### config.mk
export PLATFORM = asap7
export DESIGN_NAME = vector_pe
export DESIGN_NICKNAME = d
export VERILOG_FILES = /design/src/rtl/pe_pkg.sv /design/src/rtl/pe_weight_mem.sv /design/src/rtl/vector_pe.sv
export SDC_FILE = /design/constraint.sdc
export NUM_CORES = 2
export LEC_CHECK = 0
export ABC_AREA = 1
export ABC_CLOCK_PERIOD_IN_PS = 1630
export BUFFER_PORTS_ARGS = -buffer_cell BUFx3_ASAP7_75t_R
export CAP_MARGIN = 20
export CORE_MARGIN = 0.75
export CORE_UTILIZATION = 42
export CORNER = TC
export CTS_CLUSTER_SIZE = 25
export DETAILED_ROUTE_END_ITERATION = 10
export GPL_ROUTABILITY_DRIVEN = 0
export MAX_ROUTING_LAYER = M5
export SLEW_MARGIN = 25
export SYNTH_ARGS = -nofsm -noshare
export SYNTH_HDL_FRONTEND = slang
export SYNTH_SLANG_ARGS = --single-unit
### constraint.sdc
# times in ps, capacitances in fF
create_clock -name clk -period 1630 [get_ports clk]
set_input_delay 244.5 -clock clk [delete_from_list [all_inputs] [get_ports clk]]
set_output_delay 244.5 -clock clk [all_outputs]
set_load 2 [all_outputs]
### src/rtl/pe_pkg.sv
// rtl/pe_pkg.sv - shared types and width helpers for the vector processing element
//
// Contents:
//   pe_state_e  - accumulator FSM state (IDLE: no open vector, ACCUM: vector open)
//   prod_width  - width of one signed lane product
//   sum_width   - width of the signed sum of all lane products
package pe_pkg;

    typedef enum logic [0:0] {
        IDLE  = 1'b0,
        ACCUM = 1'b1
    } pe_state_e;

    function automatic int prod_width(input int input_width);
        return 2 * input_width;
    endfunction

    // Each doubling of the lane count can add one bit of growth to the sum.
    function automatic int sum_width(input int input_width, input int lanes);
        return prod_width(input_width) + $clog2(lanes);
    endfunction

endpackage

### src/rtl/pe_weight_mem.sv
// rtl/pe_weight_mem.sv - register-file weight memory, one combinational read, one write port
//
// Ports:
//   clk, rst  - clock and synchronous active-high reset (clears every entry)
//   wr_en     - write wr_data into entry wr_addr at the next rising edge
//   wr_addr   - write address; out-of-range writes are dropped
//   wr_data   - LANES raw INPUT_WIDTH lanes
//   rd_addr   - read address; out-of-range reads return 0
//   rd_data   - entry contents, combinational (a same-cycle write is not yet visible)
module pe_weight_mem #(
    parameter int LANES       = 4,
    parameter int INPUT_WIDTH = 16,
    parameter int MEM_DEPTH   = 16,
    parameter int ADDR_WIDTH  = $clog2(MEM_DEPTH)
) (
    input  logic                         clk,
    input  logic                         rst,
    input  logic                         wr_en,
    input  logic [ADDR_WIDTH-1:0]        wr_addr,
    input  logic [LANES*INPUT_WIDTH-1:0] wr_data,
    input  logic [ADDR_WIDTH-1:0]        rd_addr,
    output logic [LANES*INPUT_WIDTH-1:0] rd_data
);

    logic [LANES*INPUT_WIDTH-1:0] mem [MEM_DEPTH];

    logic wr_in_range;
    logic rd_in_range;

    // Only matters when MEM_DEPTH is not a power of two.
    assign wr_in_range = (32'(wr_addr) < MEM_DEPTH);
    assign rd_in_range = (32'(rd_addr) < MEM_DEPTH);

    always_ff @(posedge clk) begin
        if (rst) begin
            for (int i = 0; i < MEM_DEPTH; i++) begin
                mem[i] <= '0;
            end
        end else if (wr_en && wr_in_range) begin
            mem[wr_addr] <= wr_data;
        end
    end

    assign rd_data = rd_in_range ? mem[rd_addr] : '0;

endmodule

### src/rtl/vector_pe.sv
// rtl/vector_pe.sv - streamed multi-lane signed dot-product processing element
//
// Each accepted beat multiplies LANES signed activations by LANES signed weights
// (direct or from the local weight memory) and sums the products; sums accumulate
// across beats until in_last, then one result is offered on out_valid/out_ready.
// Pipeline: P1 (products) -> P2 (lane sum) -> accumulator FSM / result register.
//
// Ports:
//   clk, rst                          - clock, synchronous active-high reset
//   in_valid/in_ready                 - beat handshake (in_ready = global advance enable)
//   in_data, in_weight                - packed lanes, lane i at [i*INPUT_WIDTH +: INPUT_WIDTH]
//   in_use_stored, in_addr            - take weights from memory entry in_addr instead
//   in_last                           - final beat of the vector
//   wr_en, wr_addr, wr_data           - weight-memory write (proceeds during stalls)
//   out_valid/out_ready, out_result   - one signed result per vector
//   out_overflow                      - saturation seen in this vector
//   busy                              - vector open or a pipeline stage valid
//
// Build option: PE_SATURATE_EN clamps every accumulator update to the signed
// OUTPUT_WIDTH range and drives out_overflow; without it arithmetic wraps and
// out_overflow is tied 0.
module vector_pe
    import pe_pkg::*;
#(
    parameter int INPUT_WIDTH  = 16,
    parameter int OUTPUT_WIDTH = 40,
    parameter int LANES        = 4,
    parameter int MEM_DEPTH    = 16,
    parameter int ADDR_WIDTH   = $clog2(MEM_DEPTH)
) (
    input  logic                           clk,
    input  logic                           rst,
    input  logic                           in_valid,
    output logic                           in_ready,
    input  logic [LANES*INPUT_WIDTH-1:0]   in_data,
    input  logic [LANES*INPUT_WIDTH-1:0]   in_weight,
    input  logic                           in_use_stored,
    input  logic [ADDR_WIDTH-1:0]          in_addr,
    input  logic                           in_last,
    input  logic                           wr_en,
    input  logic [ADDR_WIDTH-1:0]          wr_addr,
    input  logic [LANES*INPUT_WIDTH-1:0]   wr_data,
    output logic                           out_valid,
    input  logic                           out_ready,
    output logic signed [OUTPUT_WIDTH-1:0] out_result,
    output logic                           out_overflow,
    output logic                           busy
);

    localparam int VEC_W  = LANES * INPUT_WIDTH;
    localparam int PROD_W = prod_width(INPUT_WIDTH);
    localparam int SUM_W  = sum_width(INPUT_WIDTH, LANES);

    logic                           en;
    logic [VEC_W-1:0]               mem_rd_data;
    logic [VEC_W-1:0]               weight_row;
    logic signed [PROD_W-1:0]       prod_next [LANES];

    logic                           p1_valid;
    logic                           p1_last;
    logic signed [PROD_W-1:0]       p1_prod [LANES];

    logic signed [SUM_W-1:0]        tree_sum;
    logic                           p2_valid;
    logic                           p2_last;
    logic signed [SUM_W-1:0]        p2_sum;

    pe_state_e                      state;
    logic signed [OUTPUT_WIDTH-1:0] acc;
    logic signed [OUTPUT_WIDTH-1:0] next_val;

    // A held, unaccepted result freezes the whole pipeline and the FSM.
    assign en       = !(out_valid && !out_ready);
    assign in_ready = en;
    assign busy     = (state == ACCUM) || p1_valid || p2_valid;

    pe_weight_mem #(
        .LANES       (LANES),
        .INPUT_WIDTH (INPUT_WIDTH),
        .MEM_DEPTH   (MEM_DEPTH),
        .ADDR_WIDTH  (ADDR_WIDTH)
    ) u_weight_mem (
        .clk     (clk),
        .rst     (rst),
        .wr_en   (wr_en),
        .wr_addr (wr_addr),
        .wr_data (wr_data),
        .rd_addr (in_addr),
        .rd_data (mem_rd_data)
    );

    assign weight_row = in_use_stored ? mem_rd_data : in_weight;

    // Lanes are sign-extended to product width before multiplying.
    always_comb begin
        for (int i = 0; i < LANES; i++) begin
            prod_next[i] = PROD_W'(signed'(in_data[i*INPUT_WIDTH +: INPUT_WIDTH]))
                         * PROD_W'(signed'(weight_row[i*INPUT_WIDTH +: INPUT_WIDTH]));
        end
    end

    // SUM_W has enough headroom that this reduction never overflows.
    always_comb begin
        tree_sum = '0;
        for (int i = 0; i < LANES; i++) begin
            tree_sum = tree_sum + SUM_W'(p1_prod[i]);
        end
    end

`ifdef PE_SATURATE_EN
    // One extra bit over the wider of acc and the lane sum keeps the raw
    // total exact, so the clamp decision never sees a wrapped value.
    localparam int EXT_W = ((OUTPUT_WIDTH > SUM_W) ? OUTPUT_WIDTH : SUM_W) + 1;

    logic signed [EXT_W-1:0] total;
    logic                    sat_pos;
    logic                    sat_neg;
    logic                    vec_ov;
    logic                    ov_acc;

    always_comb begin
        total   = ((state == ACCUM) ? EXT_W'(acc) : '0) + EXT_W'(p2_sum);
        // Bits above the result's sign bit must all match the sign to fit.
        sat_pos = !total[EXT_W-1] && (|total[EXT_W-2:OUTPUT_WIDTH-1]);
        sat_neg = total[EXT_W-1] && !(&total[EXT_W-2:OUTPUT_WIDTH-1]);
        if (sat_pos) begin
            next_val = {1'b0, {(OUTPUT_WIDTH-1){1'b1}}};
        end else if (sat_neg) begin
            next_val = {1'b1, {(OUTPUT_WIDTH-1){1'b0}}};
        end else begin
            next_val = total[OUTPUT_WIDTH-1:0];
        end
        // Sticky within a vector; a fresh vector starts clean.
        vec_ov = (sat_pos || sat_neg) || ((state == ACCUM) && ov_acc);
    end

    always_ff @(posedge clk) begin
        if (rst) begin
            ov_acc       <= 1'b0;
            out_overflow <= 1'b0;
        end else if (en && p2_valid) begin
            if (p2_last) begin
                out_overflow <= vec_ov;
            end else begin
                ov_acc <= vec_ov;
            end
        end
    end
`else
    always_comb begin
        next_val = ((state == ACCUM) ? acc : '0) + OUTPUT_WIDTH'(p2_sum);
    end

    assign out_overflow = 1'b0;
`endif

    always_ff @(posedge clk) begin
        if (rst) begin
            p1_valid <= 1'b0;
            p1_last  <= 1'b0;
            for (int i = 0; i < LANES; i++) begin
                p1_prod[i] <= '0;
            end
            p2_valid   <= 1'b0;
            p2_last    <= 1'b0;
            p2_sum     <= '0;
            state      <= IDLE;
            acc        <= '0;
            out_valid  <= 1'b0;
            out_result <= '0;
        end else if (en) begin
            p1_valid <= in_valid;
            p1_last  <= in_last;
            for (int i = 0; i < LANES; i++) begin
                p1_prod[i] <= prod_next[i];
            end
            p2_valid <= p1_valid;
            p2_last  <= p1_last;
            p2_sum   <= tree_sum;

            // en implies any held result is being taken now, so out_valid
            // simply follows whether a new result loads this cycle.
            out_valid <= p2_valid && p2_last;

            if (p2_valid) begin
                if (p2_last) begin
                    out_result <= next_val;
                    state      <= IDLE;
                end else begin
                    acc   <= next_val;
                    state <= ACCUM;
                end
            end
        end
    end

endmodule

==> flow_metrics.env <==
export IMPL_outcome="completed"
export IMPL_syn2layout_area_growth_pct=2.60
export IMPL_portBuffers=249
export IMPL_tns_ps=0
export IMPL_crit_type="in -> reg"
export IMPL_die_w_um=60.2
export IMPL_start_util_pct=42.1
export IMPL_crit_cells=33
export IMPL_final_hold_viol_count=0
export IMPL_pwr_density_cell_nw_per_um2=5570
export IMPL_p_leak_nw=1200
export IMPL_clk_root_buffer_cell="BUFx16f"
export IMPL_async_reset_ff_share_pct=0
export IMPL_routed_via_count=102000
export IMPL_intPower_mw=4.62
export IMPL_rr_worst_depth=35
export IMPL_dp_cells=12700
export IMPL_cts_made_buffers=71
export IMPL_p_comb_share_pct=75.5
export IMPL_ys_warnings_count=1
export IMPL_ant_nets=0
export IMPL_wl_m3_mm=18.3
export IMPL_post_drt_wl_per_cell_um=2.85
export IMPL_grt_ovfl_total=0
export IMPL_synth_top_cell_area_share_pct=25.6
export IMPL_cts_sinks=1272
export IMPL_rows=217
export IMPL_m2_usage_pct=29.7
export IMPL_synthFlopType="DFFHQNx1"
export IMPL_p_sw_mw=3.65
export IMPL_final_cell_mix="INVx1 (3088), DFFHQNx1 (1272), AO32x1 (1127)"
export IMPL_setup_viol=0
export IMPL_dieArea_um2=3620
export IMPL_gr_usage_m3_pct=25.0
export IMPL_syn_num_nets=13800
export IMPL_clk_path_buf_depth=3
export IMPL_critPathRequiredTime_ps=1710
export IMPL_crit_buf_inv=8
export IMPL_synthCells=12600
export IMPL_ys_seq_area_share_pct=25.6
export IMPL_instances_no_fill=12900
export IMPL_vias_per_cell=7.94
export IMPL_design_core_area_um2=3440
export IMPL_use_m4_pct=2.00
export IMPL_power_frac_seq_pct=13.7
export IMPL_crit_family="adder cells"
export IMPL_slowest_delay_ps=90
export IMPL_cpMostUsedCell="AO21x1"
export IMPL_grt_pass1_wl_mm=54.9
export IMPL_die_h_um=60.2
export IMPL_yosys_register_bits=1272
export IMPL_max_freq_mhz=699
export IMPL_cts_tree="built"
export IMPL_drt_iter0_markers=2933
export IMPL_synth_area_per_cell_um2=0.115
export IMPL_drc=0
export IMPL_synth_distinct_cells=45
export IMPL_period_share_pct=87.8
export IMPL_worst_ep_arrival_time_ps=1511
export IMPL_worstPathMaxFanout=180
export IMPL_grt_pass1_vias=91500
export IMPL_holdBufCountCts=0
export IMPL_final_min_clock_period_ps=1430
export IMPL_synth_area_um2=1450
export IMPL_yosys_area_top_type="DFFHQNx1"
export IMPL_wl_mm=36.8
export IMPL_worstMarginPinSlew_ps=268
export IMPL_antenna_cells=0
export IMPL_final_common_cell="INVx1"
export IMPL_ios=251
export IMPL_globalRoute_busiestLayer="M2"
export IMPL_htree_levels=3
export IMPL_hp_class="reg -> reg"
export IMPL_endpoint_kind="flop"
export IMPL_wl_m4_mm=3.48
export IMPL_yosys_top_cells_area="DFFHQNx1 (26%), FAx1 (14%), INVx1 (9.3%), AO32x1 (9.1%), AO21x1 (6.7%)"
export IMPL_min_path_cells=1
export IMPL_rsz0062_at_grt="no"
export IMPL_p_clk_share_pct=10.8
export IMPL_grt_usage_pct=15.7
export IMPL_drt_m2_wl_mm=14.2
export IMPL_finClkSkew_ps=17.5
export IMPL_clk_latency_ps=110
export IMPL_start_kind="input pin"
export IMPL_drt_pass1_iterations=6
export IMPL_nets=13400
export IMPL_maxSlewViolCount=0
export IMPL_cp_slowest_cell="INVx1"
export IMPL_swShare_pct=44.1
export IMPL_n_fill_cell=18000
export IMPL_path_clk_slew_ps=16
export IMPL_dpl_hpwl_mm=25.0
export IMPL_cts_resized=0
export IMPL_grt_max_degree=184
export IMPL_drive_gt1_share_pct=19.4
export IMPL_ir_drop_mv=6.79
export IMPL_cts_setup_buffers=0
export IMPL_slew_headroom_pct=16.2
export IMPL_drv_cap=0
==> sequential cells by signal, summed over array words and instances, names as in the netlist <==
name / cells
out_valid: 1
u_weight_mem.mem: 1024
p2_last: 1
p1_last: 1
p2_valid: 1
p2_sum: 34
p1_valid: 1
p1_prod: 128
state: 1
out_result: 40
acc: 40
==> metal layers <==
metal / up-vias / part of all wire [%]
M7: - / 0
M6: 0 / 0
M5: 0 / 2.3
M4: 369 / 9.5
M3: 5548 / 50
M2: 59400 / 39
M1: 37000 / -
==> synthesized netlist by cell type (all sizes together) (50+ instances only) <==
master and number:
INV 3098, DFFHQN 1272, AO32 1127, AO21 1104
FA 995, AND2 929, BUF 859, NAND2 717
NOR2 561, XOR2 545, OAI21 340, AOI21 313
OA21 186, AO22 115, AND3 92, XNOR2 68
OR2 50
==> per-stage QoR <==
stage	setup slack [ps]	area, um^2	power (mW)	hold WS (ps)	util (%)
3_3_place_gp	87.8	1430	7.40	51.2	41.7
3_5_place_dp	87.4	1440	7.43	51.6	41.8
5_1_grt	153	1480	8.62	52.4	43.2
6_report	200	1480	8.27	51.4	43.2
4_1_cts	203	1480	8.30	51.7	43.0
2_1_floorplan	206	1450	6.76	50.0	-
==> worst paths after layout <==
path / start / to / slack (ps)
max: in_addr[0] / p1_prod[2][30] / 200
min: p1_prod[1][4] / p1_prod[1][4] / 51
max reg2reg: u_weight_mem.mem[7][36] / p1_prod[2][30] / 498
min reg2reg: p1_prod[1][4] / p1_prod[1][4] / 51
==> kinds of logic after synthesis <==
family	count (synthesis)	share of synthesized area, %
xor gates and xnor gates	613	6.80
adders and majority gates	1019	14.3
other	1	0.00302
DFF	1272	25.6
buffers and inverters	3957	14.1
AOI/OAI and AO/OA	3284	24.4
and+or+nand+nor	2413	14.8
==> power groups by stage <==
stage	combinational, mW	clock (mW)	sequential [mW]
floorplan	5.60	0	1.16
global placement	6.24	0	1.17
detailed placement	6.26	0	1.17
CTS	6.27	0.896	1.14
global route	6.56	0.923	1.13
finish	6.24	0.893	1.13
==> worst register-to-register path: cells and delay by family (launching register included) <==
kind / cells / stage delay [ps]
adder cells (fa/ha/maj): 6 / 285
AND/OR/NAND/NOR: 4 / 135
AO/OA/AOI/OAI: 16 / 414
flip-flops: 1 / 54
XOR/XNOR: 2 / 74
buffers and inverters: 7 / 148
==> final cells by class <==
| type | instances | area [um^2] | area share (%) |
|---|---|---|---|
| clock inverter | 21 | 4.01 | 0.270 |
| clock buffer | 106 | 38.4 | 2.58 |
| inverter | 3098 | 136 | 9.18 |
| sequential | 1272 | 371 | 25.0 |
| tap | 653 | 19.0 | 1.28 |
| timing repair buffer | 411 | 44.5 | 3.00 |
| multi-input combinational | 7329 | 872 | 58.7 |
| tie | 1 | 0.0437 | 0.00295 |
Note: power is estimated with default switching activity, not from simulation.
